==> src/rtl/cond_exec_unit.sv <==
// Execute-stage condition evaluation: architectural NZCV register, ARM condition check,
// gated E->M control registers and executed/skipped instruction counters.
module cond_exec_unit #(
   parameter int unsigned CNTBITS = 32
) (
   input  logic               clk,
   input  logic               reset,
   input  logic               ValidE,
   input  logic               StallE,
   input  logic               FlushE,
   input  logic [3:0]         CondE,
   input  logic [1:0]         FlagWriteE,
   input  logic [3:0]         ALUFlags,
   input  logic               PCSrcE,
   input  logic               RegWriteE,
   input  logic               MemWriteE,
   output logic               PCSrcM,
   output logic               RegWriteM,
   output logic               MemWriteM,
   output logic               CondExM,
   output logic [3:0]         Flags,
   output logic [CNTBITS-1:0] ExecCount,
   output logic [CNTBITS-1:0] SkipCount
);

   logic [3:0]         flags_q, flags_d;
   logic               pc_src_q, reg_write_q, mem_write_q, cond_ex_q;
   logic [CNTBITS-1:0] exec_cnt_q, skip_cnt_q;
   logic               cond_ex, live, fire;
   logic               n_flag, z_flag, c_flag, v_flag;

   assign {n_flag, z_flag, c_flag, v_flag} = flags_q;

   // Condition uses the registered flags only; ALUFlags is never bypassed in.
   always_comb begin
      cond_ex = 1'b0;
      unique case (CondE)
         4'b0000: cond_ex = z_flag;
         4'b0001: cond_ex = ~z_flag;
         4'b0010: cond_ex = c_flag;
         4'b0011: cond_ex = ~c_flag;
         4'b0100: cond_ex = n_flag;
         4'b0101: cond_ex = ~n_flag;
         4'b0110: cond_ex = v_flag;
         4'b0111: cond_ex = ~v_flag;
         4'b1000: cond_ex = c_flag & ~z_flag;
         4'b1001: cond_ex = ~c_flag | z_flag;
         4'b1010: cond_ex = (n_flag == v_flag);
         4'b1011: cond_ex = (n_flag != v_flag);
         4'b1100: cond_ex = ~z_flag & (n_flag == v_flag);
         4'b1101: cond_ex = z_flag | (n_flag != v_flag);
         4'b1110: cond_ex = 1'b1;
         4'b1111: cond_ex = 1'b0;
         default: cond_ex = 1'b0;
      endcase
   end

   assign live = ValidE & ~FlushE;
   assign fire = live & cond_ex;

   always_comb begin
      flags_d = flags_q;
      if (fire) begin
         if (FlagWriteE[1]) flags_d[3:2] = ALUFlags[3:2];
         if (FlagWriteE[0]) flags_d[1:0] = ALUFlags[1:0];
      end
   end

   always_ff @(posedge clk) begin
      if (reset) begin
         flags_q     <= 4'b0000;
         pc_src_q    <= 1'b0;
         reg_write_q <= 1'b0;
         mem_write_q <= 1'b0;
         cond_ex_q   <= 1'b0;
         exec_cnt_q  <= '0;
         skip_cnt_q  <= '0;
      end else if (!StallE) begin
         flags_q     <= flags_d;
         pc_src_q    <= PCSrcE & fire;
         reg_write_q <= RegWriteE & fire;
         mem_write_q <= MemWriteE & fire;
         cond_ex_q   <= fire;
         if (live) begin
            if (cond_ex) exec_cnt_q <= exec_cnt_q + 1'b1;
            else         skip_cnt_q <= skip_cnt_q + 1'b1;
         end
      end
   end

   assign Flags     = flags_q;
   assign PCSrcM    = pc_src_q;
   assign RegWriteM = reg_write_q;
   assign MemWriteM = mem_write_q;
   assign CondExM   = cond_ex_q;
   assign ExecCount = exec_cnt_q;
   assign SkipCount = skip_cnt_q;

endmodule
==> config.mk <==
export PLATFORM = asap7
export DESIGN_NAME = cond_exec_unit
export DESIGN_NICKNAME = d
export VERILOG_FILES = /design/src/rtl/cond_exec_unit.sv
export SDC_FILE = /design/constraint.sdc
export NUM_CORES = 1
export LEC_CHECK = 0
export ABC_AREA = 0
export BUFFER_PORTS_ARGS = -buffer_cell BUFx2_ASAP7_75t_R
export CAP_MARGIN = 0
export CORE_MARGIN = 1.2
export CORE_UTILIZATION = 34
export CORNER = BC
export DETAILED_ROUTE_END_ITERATION = 12
export PLACE_DENSITY = 0.53
export SLEW_MARGIN = 30
export SYNTH_ARGS = -nofsm -noshare
export SYNTH_HDL_FRONTEND = slang
export SYNTH_SLANG_ARGS = --single-unit
==> constraint.sdc <==
# times in ps, capacitances in fF
create_clock -name clk -period 330 [get_ports clk]
set_input_delay 82.5 -clock clk [delete_from_list [all_inputs] [get_ports clk]]
set_output_delay 82.5 -clock clk [all_outputs]
set_load 1 [all_outputs]
==> results list, run 1 <==
* Unrepaired setup endpoints after global routing: no
- Buffers added to address setup during post-CTS repair amount to 0.
* Endpoints failing hold: 0
- Summing the sequential cell areas from Yosys gives between 30% and 40% of the chip area.
- Summing the areas of all and, or, nand and nor instances in the mapped netlist gives 32.6% of the synthesized area.
- Wires add up to between 1 and 1.5 mm.
* Syn_nets: approximately 530
- Adder and majority cell fraction of the synthesized area: 0%
- The die covers between 200 and 250 um^2.
* Post-Synthesis Mean Instance Area: approximately 0.12 um^2
- Buffers placed on the I/O ports in this run total between 80 and 90.
- Final Max Tran Viols: 0
- Final worst path period need: 298 ps
- In the synthesized netlist the async set-or-reset flop fraction comes to 0%.
* Status: finished clean
* Std-Cell Core Area: between 150 and 200 um^2
- Synthesized netlist cell count: around 510
- Std-Cell Rows: 48
- TritonCTS built the clock tree.
- Nature of the critical path startpoint: register
- In this run, the number of DRC markers left after iteration 0 of detailed routing was 100.
- Fraction of layout instances using a drive strength above 1: between 30% and 40%
- Primary flip-flop cell chosen by synthesis mapping: DFFHQNx1
- Arrival @ worst endpoint: ~340 ps
- Synthesized-area fraction occupied by xor and xnor cells: around 1.1%
- Critical setup path kind: reg2reg
* Vias per std cell: roughly 7
- Across the routed clock network, the largest skew measured is 2.56 ps.
- DRC violations left: 0
* VDD IR max: about 2.5 mV
- Setup violations remaining at the end of the flow were counted as 0.
- Cell area power density: between 8000 and 9000 nW/um^2
* # nets final: approximately 620
- Post-route cell area: 70.7 um^2
- Post-synthesis sequential element count: between 70 and 80
* Maximum root-to-sink buffer count: 2
- Of all nets on the critical path, the largest fanout is 9.
- Post-Place Cell Area: just under 70 um^2
* Static leakage power: approximately 44 nW
- Summing the areas of all compound-gate instances in the mapped netlist gives between 20% and 30% of the synthesized area.
- The via count of the first global-routing pass came to around 4700.
- Clock latency on the worst-skew pair, taken at its later pin, is ~47 ps.
* Final period util: about nine tenths
- The finished layout holds 702 standard cells, fillers aside.
- Remaining number of nets flagged by the antenna check after routing: 0
- After global routing the overflow that remains totals 0.
- Clock tree synthesis inserted a total of 9 buffers.
* Max H-tree Level: 3
* Largest net degree at the start of global routing: 46
* Layout Utilization: slightly above 40%
* Hold-fix buffers, CTS: 0
- Area of the mapped netlist: approximately 60 um^2
- In this run, placement finished with an instance count of 686.
- Clk Tree Root Cell: BUFx4
- In this run the biggest area consumer among cell types represents between 30% and 40% of the synthesized area.
- 90 I/O pins were placed.
- 0 antenna diodes ended up in the layout.
* Estimated wirelength of the detail-placed design: approximately 1.0 mm
- From left edge to right edge, the die measures about 16 um.
* Initial core utilization: 35.1%
- Height of the die: between 15 and 20 um
- Routability-driven placement finished with a final weighted congestion of around 0.56.
- DR WL/cell: 1.95 um
- Clock-pin slew was measured on the worst setup and hold paths at approximately 17 ps.
* Top cells by area, synth: DFFHQNx1 35%, INVx1 6.3%, AND3x1 6.1%
- The first detailed-routing pass took 3 iterations.
- DFFHQNx1 takes more of the synthesized area than any other cell.
* Setup TNS Final: 0 ps
* Type of the most critical hold path: reg2reg
- CP endpoint kind: register
- Global-route usage over all layers: under 10%
- Count of maximum capacitance violations: 0
* Highest attainable clock frequency: about 3400 MHz
- For this run, the number of Yosys warnings is 1.
* Wire length of the first global-routing pass: ~2.2 mm
* Overall via count from detail_route: 4923
* # resized after CTS: 0
* Slew at the pin closest to its max-slew limit: approximately 88 ps
- From synthesis to final layout, the design area changed by 17.3%.
* Data required time of the worst path: roughly 370 ps
- Rel. slew slack: between 70% and 80%
- Synthesis instantiated 29 different standard cells from the library.
- Largest family of logic cells by synthesized area: simple AND/OR/NAND/NOR gates
* Number of clock sinks: between 70 and 80
## power by group
part           switching (W)  internal, W
registers         0.00000122     0.000330
logic              0.0000344    0.0000194
clock network       0.000121     0.000120
## cell usage in the layout, fill, tap and decap left out, types with 2 or more instances in the layout
master and n:
BUFx2 90, INVx1 87, DFFHQNx1 72, AND3x1 42, OR3x1 41, AO21x1 34, NOR2x1 28, OR4x1 23
OAI21x1 22, OR2x2 17, OA21x2 17, BUFx3 17, AOI21x1 16, OR5x1 15, AND2x2 11, AND5x1 11
NAND2x1 10, OA211x2 10, BUFx4 9, AO31x2 5, AND4x1 4, NOR3x1 4, BUFx4f 4, AOI211x1 3
XNOR2x2 3, AO32x1 3, AOI221x1 2
## final timing paths
kind	slack, ps	cells after the start	startpoint	to
min	40	1	SkipCount[21]	SkipCount[21]
min reg2reg	40	1	SkipCount[21]	SkipCount[21]
max	32	7	SkipCount[8]	SkipCount[30]
max reg2reg	32	7	SkipCount[8]	SkipCount[30]
## registers in the layout, indices dropped and copies added, names as in the netlist
register	count
ExecCount	32
SkipCount	32
Flags	4
CondExM	1
MemWriteM	1
PCSrcM	1
RegWriteM	1
## layer usage
| layer | wire (um) | global-route usage [%] |
|---|---|---|
| M2 | 563 | 15.3 |
| M3 | 631 | 13.1 |
| M4 | 121 | 2.35 |
| M5 | 55 | 2.48 |
| M6 | 0 | 0 |
| M7 | 0 | 0 |
## cell usage after synthesis, types with 2 or more instances
cell type	instances
AND2x2	11
AND3x1	42
AND4x1	4
AND5x1	11
AO21x1	34
AO31x2	5
AO32x1	3
AOI211x1	3
AOI21x1	16
AOI221x1	2
BUFx2	25
BUFx6f	2
DFFHQNx1	72
INVx1	87
NAND2x1	10
NOR2x1	28
NOR3x1	4
OA211x2	10
OA21x2	17
OAI21x1	22
OR2x2	17
OR3x1	41
OR4x1	23
OR5x1	15
XNOR2x2	3
## per-stage QoR
stage | worst slack [ps] | hold WS, ps | total power, W
finish | 32.4 | 39.8 | 0.000625
floorplan | 18.8 | 37.6 | 0.000385
detailed placement | 27.5 | 39.4 | 0.000397
global route | 27.2 | 42.3 | 0.000641
global placement | 29.4 | 39.0 | 0.000397
CTS | 35.5 | 39.6 | 0.000629
## worst max-delay path: stages (launching register included)
cell and delay (ps):
DFFHQNx1 48, OR4x1 38, OR5x1 47, OR5x1 47, OR2x2 30, OR5x1 39, OR4x1 29, NAND2x1 8
## cell families (layout without fill, tap and decap cells)
family,count (synthesis),after routing
AO/OA/AOI/OAI,114,114
AND/OR/NAND/NOR,207,207
buffers and inverters,114,209
flip-flops,72,72
XOR/XNOR,4,4
## final cells by class
type                    instances  area, um^2
clock buffers                  15        1.69
inverters                      87        3.81
clock inverters                 1      0.0729
fillers                       927         101
flip-flops and latches         72        21.0
well taps                      96        2.80
multi-input cells             325        33.3
repair buffers                106        7.98
Power figures use the tool's default switching activity.
==> inputs of run 2 (changes only) <==
- SETUP_SLACK_MARGIN: unset -> 40.0
==> run 2 against run 1 <==
Sequential share of layout area down 0.55 points. Critical path type unchanged. Combinational power up 2%. Critical path depth unchanged. Via count down 0.43%. Non-clock buffer count up 7. Setup slack better by 13 ps. Power up 9.2%. Cell area up 1.9%. Die area unchanged. Flip-flop and latch count unchanged. Maximum frequency up 4.6%.
==> results list, run 2 (synthesis gave the netlist of run 1 again) <==
- Status: finished clean
- Critical setup path kind: reg2reg
* Global routing M4 resource utilization: around 1.9%
- Entering global routing, the biggest net connects between 40 and 50 pins.
* Arrival @ worst endpoint: 324 ps
- In the routed design, unresolved DRC markers number 0.
* # nets final: ~630
- IO Pins: 90
* HP Start: SkipCount[21]
- Clk Tree Root Cell: BUFx4
* X dimension of the die: 15.7 um
- The worst register-to-register path has a setup slack of 45 ps.
- The floorplan step defined a die boundary enclosing ~250 um^2.
- The worst setup path is launched from a register.
- In this run the worst path has a maximum fanout of 9.
- Post-route cell area: roughly 70 um^2
* Min-Delay Endpoint: SkipCount[21]
* Endpoint of the most critical register-to-register path: SkipCount[30]
- Based on the critical path, the design can be clocked at up to about 3500 MHz.
* Post-route clock skew: around 3.5 ps
- For the worst-skew pair, the clock arrives at the later sink with an insertion delay of slightly below 50 ps.
- Vias per std cell: just under 7
* Rel. slew slack: 74.8%
- Routability-driven placement finished with a final weighted congestion of roughly 0.55.
* Unrepaired setup endpoints after global routing: no
- No sink is reached through more buffers than the 2 on the longest clock path.
- Reg2Reg Depth: 7
- Max-cap violations in this run came to 0.
- In this run the core area contains between 40 and 50 standard-cell rows.
- VDD IR max: roughly 2.6 mV
- Worst slack after detailed placement: 28.7 ps
- Total placed cells including tap cells: 683
* Cell repeated most along the worst path: OR5x1
* Vias in the first global route: 4475
* CTS buffer count: 9
- Estimated wirelength of the detail-placed design: 1.02 mm
- Type of the most critical hold path: reg2reg
- After detailed routing, the total wire length is around 1.4 mm.
- Overall via count from detail_route: between 4000 and 5000
- The largest single stage delay on the critical path is about 46 ps.
- Height of the die: ~16 um
- Summing all placed instances gives a cell area of approximately 70 um^2.
* Final period util: 86.3%
* Initial core utilization: 35.1%
* Clock input transition at the sequential cells of the worst setup and hold paths: between 15 and 20 ps
- In this run the remaining antenna-violating nets after routing total 0.
* Grt M2 use: roughly 15%
- Hold-fix buffers, CTS: 0
* Global-route usage over all layers: 6.76%
- First-pass iteration count of the detailed router: 4
* Final worst path period need: approximately 280 ps
* Static leakage power: 46.2 nW
- Counting instances, the worst hold path has a depth of 1.
* Wire length of the first global-routing pass: around 2.2 mm
- For this run, the number of standard cells in the final layout without fillers is about 710.
* Number of clock sinks: 72
- The worst setup path is captured at a register.
* Most common cell after layout, fill and taps aside: BUFx2
- Most frequent cells in the layout: 89 x BUFx2, 86 x INVx1, 72 x DFFHQNx1
- Setup violations remaining at the end of the flow were counted as 0.
* CP max stage cell: OR5x1
* Synth-to-layout area growth: 19.5%
- STA puts the critical path data required time at ~370 ps.
- The number of endpoints with negative hold slack in the final report is 0.
- In the final timing run, aggregate negative setup slack is 0 ps.
- CTS tree: done
* Final Max Tran Viols: 0
- GR peak layer: M2
- In this run the number of H-tree levels came out at 3.
* DR WL/cell: about 1.9 um
* Number of buffer and inverter stages on the critical path: 0
- Startpoint of the most critical register-to-register path: SkipCount[9]
- Ordered cell list for the critical path: OR4x1 > OR5x1 > OR5x1 > OR2x2 > OR5x1 > OR4x1 > NAND2x1
* DRT iter0 DRCs: approximately 140
- Setup slack closes at 45.4 ps.
- Of the cells placed in the final design, the portion with a size suffix greater than 1 is a little under a third.
* # resized after CTS: 0
* Port Buf Inserts: approximately 90
- At the pin with the least slew margin, the transition time is between 80 and 90 ps.
* Antenna cell count: 0
- In the global route stage, M3 resource usage came out at between 10% and 20%.
- For this design the ratio of total power to cell area is between 9000 and 10000 nW/um^2.
- Worst path top cell family by delay: simple AND/OR/NAND/NOR gates
- For this run the aggregate overflow at the end of global routing stands at 0.
* Std-Cell Core Area: roughly 170 um^2
run 2: changes by cell type in the layout (fill, tap and decap cells not counted):
cell	before	now
BUFx12	1	2
BUFx2	90	89
BUFx24	0	1
BUFx3	17	21
BUFx4f	4	3
BUFx6f	0	3
INVx1	87	86
INVx2	0	1
INVx3	1	0
INVx6	0	1
run 2: timing repair:
action / in CTS / in global routing
pin swaps: 1 / 2
setup endpoints to repair: 6 / 2
gates cloned: 0 / 0
setup buffers: 7 / 3
run 2: cell type report:
class	count	area (um^2)
clock buffers	15	2.17
clock inverters	1	0.117
fillers	894	99.5
inverters	87	3.82
multi-input cells	325	33.3
flip-flops and latches	72	21.0
well taps	96	2.80
repair buffers	113	8.76
run 2: stage by stage:
step	hold WS, ps	total power [W]	utilization (%)
after CTS	39.9	0.000686	41.8
final	39.4	0.000682	42.0
after detailed placement	39.7	0.000398	40.1
after global placement	38.9	0.000397	40.1
after global routing	41.5	0.000698	42.0
after floorplan	37.6	0.000386	-
run 2: worst max path at each step:
| stage | start | to | slack [ps] | cells past startpoint |
|---|---|---|---|---|
| global placement | CondE[2] | SkipCount[28] | 31 | 9 |
| CTS | SkipCount[8] | SkipCount[30] | 39 | 7 |
| global route | SkipCount[9] | SkipCount[30] | 40 | 7 |
| finish | SkipCount[9] | SkipCount[30] | 45 | 7 |
| detailed placement | SkipCount[4] | SkipCount[30] | 29 | 7 |
| floorplan | SkipCount[4] | SkipCount[30] | 36 | 8 |
run 2: worst reg2reg max path, stage by stage, from the launching register on:
cell      delay, ps
DFFHQNx1         46
OR4x1            38
OR5x1            47
OR5x1            43
OR2x2            28
OR5x1            39
OR4x1            27
NAND2x1           9
run 2: layer usage:
metal / vias up / wire [um]
M1: 1981 / -
M2: 2632 / 568
M3: 231 / 650
M4: 58 / 101
M5: 0 / 49
M6: 0 / 0
M7: - / 0
run 2: power breakdown:
group | internal, W | switching, W
Combinational | 0.0000199 | 0.0000349
Sequential | 0.000329 | 0.00000100
Clock | 0.000170 | 0.000127
==> inputs of run 3 (changes only) <==
- CORE_MARGIN: 1.2 -> 1.5
==> run 3 against run 2 <==
Sequential share of layout area grew 0.071 points. Core utilization shrank 0.27 points. Routed wire length grew 0.66%. Critical path type unchanged. Maximum frequency grew 1.3%. Power shrank 2.7%.
==> results list, run 3 (synthesis gave the netlist of run 1 again) <==
- After detailed routing, the number of vias per cell comes to just under 7.
- After global routing the overflow that remains totals 0.
- # nets final: around 630
* Number of buffer and inverter stages on the critical path: 0
- Gates resized during post-CTS repair numbered 0.
- Grouping stages by cell kind, the critical path spends the most delay in simple AND/OR/NAND/NOR gates.
- For the pin with the worst max-slew slack, the measured transition is ~90 ps.
- Ordered cell list for the critical path: OR5x1 > OR5x1 > OR5x1 > OR2x2 > OR5x1 > OR4x1 > NAND2x1
- Detailed routing placed a total of ~650 um of wire on M3.
- After detailed routing, the wire length on M2 is 576 um.
* X dimension of the die: around 16 um
- TritonCTS built the clock tree.
* Cell area power density: roughly 9000 nW/um^2
- Data required time of the worst path: between 300 and 400 ps
- IO Pins: 90
* Unrepaired setup endpoints after global routing: no
* Count of maximum capacitance violations: 0
- Post-Place Cell Area: between 60 and 70 um^2
- Remaining number of nets flagged by the antenna check after routing: 0
- Clock-pin slew was measured on the worst setup and hold paths at ~18 ps.
- After layout, the minimum clock period comes to 281 ps.
- HP Start: SkipCount[15]
- CP max stage cell: DFFHQNx1
- Largest net degree at the start of global routing: 45
* Vias in the first global route: between 4000 and 5000
- The critical path starts at SkipCount[3].
- Initial core utilization: 35.0%
- Rel. slew slack: between 70 and 80%
- CTS buffer count: 9
* Global-route usage over all layers: under 10%
- Placer's final routability congestion estimate: ~0.53
- For the worst-skew pair, the clock arrives at the later sink with an insertion delay of ~47 ps.
- Final period util: between 80% and 90%
* Post-route cell area: approximately 72 um^2
* Largest driver fanout on the critical path: 9
- Floorplan die area: around 270 um^2
- The run finished with clean final reports.
- Overall via count from detail_route: 4853
- Summed over all cells, the static leakage comes to 46.1 nW.
* Final Max Tran Viols: 0
* Startpoint of the most critical register-to-register path: SkipCount[3]
* DRT iter0 DRCs: 75
- Std-Cell Core Area: approximately 170 um^2
- Total area of sequential cells: approximately 21 um^2
- The post-route netlist has a little under a third of its cells at a drive strength greater than 1.
- In this run the number of H-tree levels came out at 3.
* Post-route clock skew: between 3 and 4 ps
* DRC violations left: 0
- Leaving out fill and tap cells, the most frequent cell in the layout is BUFx2.
- Height of the die: between 15 and 20 um
* Clk Tree Root Cell: BUFx4
* Most frequent cells in the layout: 91 x BUFx2, 86 x INVx1, 72 x DFFHQNx1
* Maximum root-to-sink buffer count: 2
- The first global-routing pass estimated between 2 and 2.5 mm of wire.
- Among the stages of the critical path, the cell type that occurs most often is OR5x1.
- Number of clock sinks: between 70 and 80
- From synthesis to final layout, the design area changed by 19.2%.
* Final-layout fill cell count: a little over 900
* Total wire length: 1.38 mm
* Stage delay of the slowest cell on the critical path: about 47 ps
- Buffers placed on the I/O ports in this run total between 80 and 90.
* Area of the multi-input gates: between 30 and 40 um^2
- DR WL/cell: around 1.9 um
- Highest attainable clock frequency: 3560 MHz
- Setup-violating endpoint count in the final report: 0
- Endpoints failing hold: 0
- Std-Cell Rows: between 40 and 50
- In this run the worst hold path is classified as reg2reg.
* Worst slack after detailed placement: 26.1 ps
* Antenna cell count: 0
* Overall power of the completed layout: between 0.0006 and 0.0007 W
* Estimated wirelength of the detail-placed design: 1.05 mm
* Arrival @ worst endpoint: about 320 ps
* Routed wire length on M4: ~110 um
- The first detailed-routing pass took 3 iterations.
* VDD IR max: ~2.6 mV
- Nature of the critical path startpoint: register
- Min setup slack post-route: between 40 and 50 ps
* Setup TNS Final: 0 ps
* CP endpoint kind: register
- Critical setup path kind: reg2reg
==> run 3: power breakdown <==
part / internal, W / switching (W)
combinational: 0.0000200 / 0.0000347
sequential: 0.000330 / 0.000000994
clock: 0.000161 / 0.000117
==> run 3: worst paths after layout <==
check                   to  slack [ps]  cells past startpoint
max          SkipCount[30]          49                      7
min          SkipCount[15]          39                      1
max reg2reg  SkipCount[30]          49                      7
min reg2reg  SkipCount[15]          39                      1
==> run 3: through the flow <==
step	hold WS (ps)	instances	util, %
floorplan	37.6	511	-
global placement	39.1	684	40.0
detailed placement	39.6	684	40.0
CTS	39.8	706	41.6
global route	41.1	709	41.7
finish	39.5	709	41.7
==> run 3: worst register-to-register path: stages (launching register included) <==
cell and delay (ps):
DFFHQNx1 47, OR5x1 37, OR5x1 46, OR5x1 40, OR2x2 28, OR5x1 39, OR4x1 27, NAND2x1 8
==> run 3: per-layer routing <==
metal | global-route usage (%) | share of wire [%] | vias to the layer above
M5 | 1.69 | 2.8 | 0
M2 | 13.9 | 42 | 2589
M1 | - | - | 1981
M4 | 2.47 | 7.9 | 55
M6 | 0 | 0 | 0
M3 | 12.6 | 47 | 228
M7 | 0 | 0 | -
==> run 3: cell type report <==
class / instances / area share, %
Inverter: 87 / 5.32
Multi-Input combinational cell: 325 / 46.4
Tap cell: 96 / 3.90
Sequential cell: 72 / 29.2
Timing Repair Buffer: 113 / 12.2
Clock buffer: 16 / 2.94
==> run 3: repair_timing <==
action	in CTS	in global routing
hold buffers	0	0
setup buffers	6	3
pin swaps	2	1
endpoints found under the setup margin	3	2
endpoints found under the hold margin	0	0
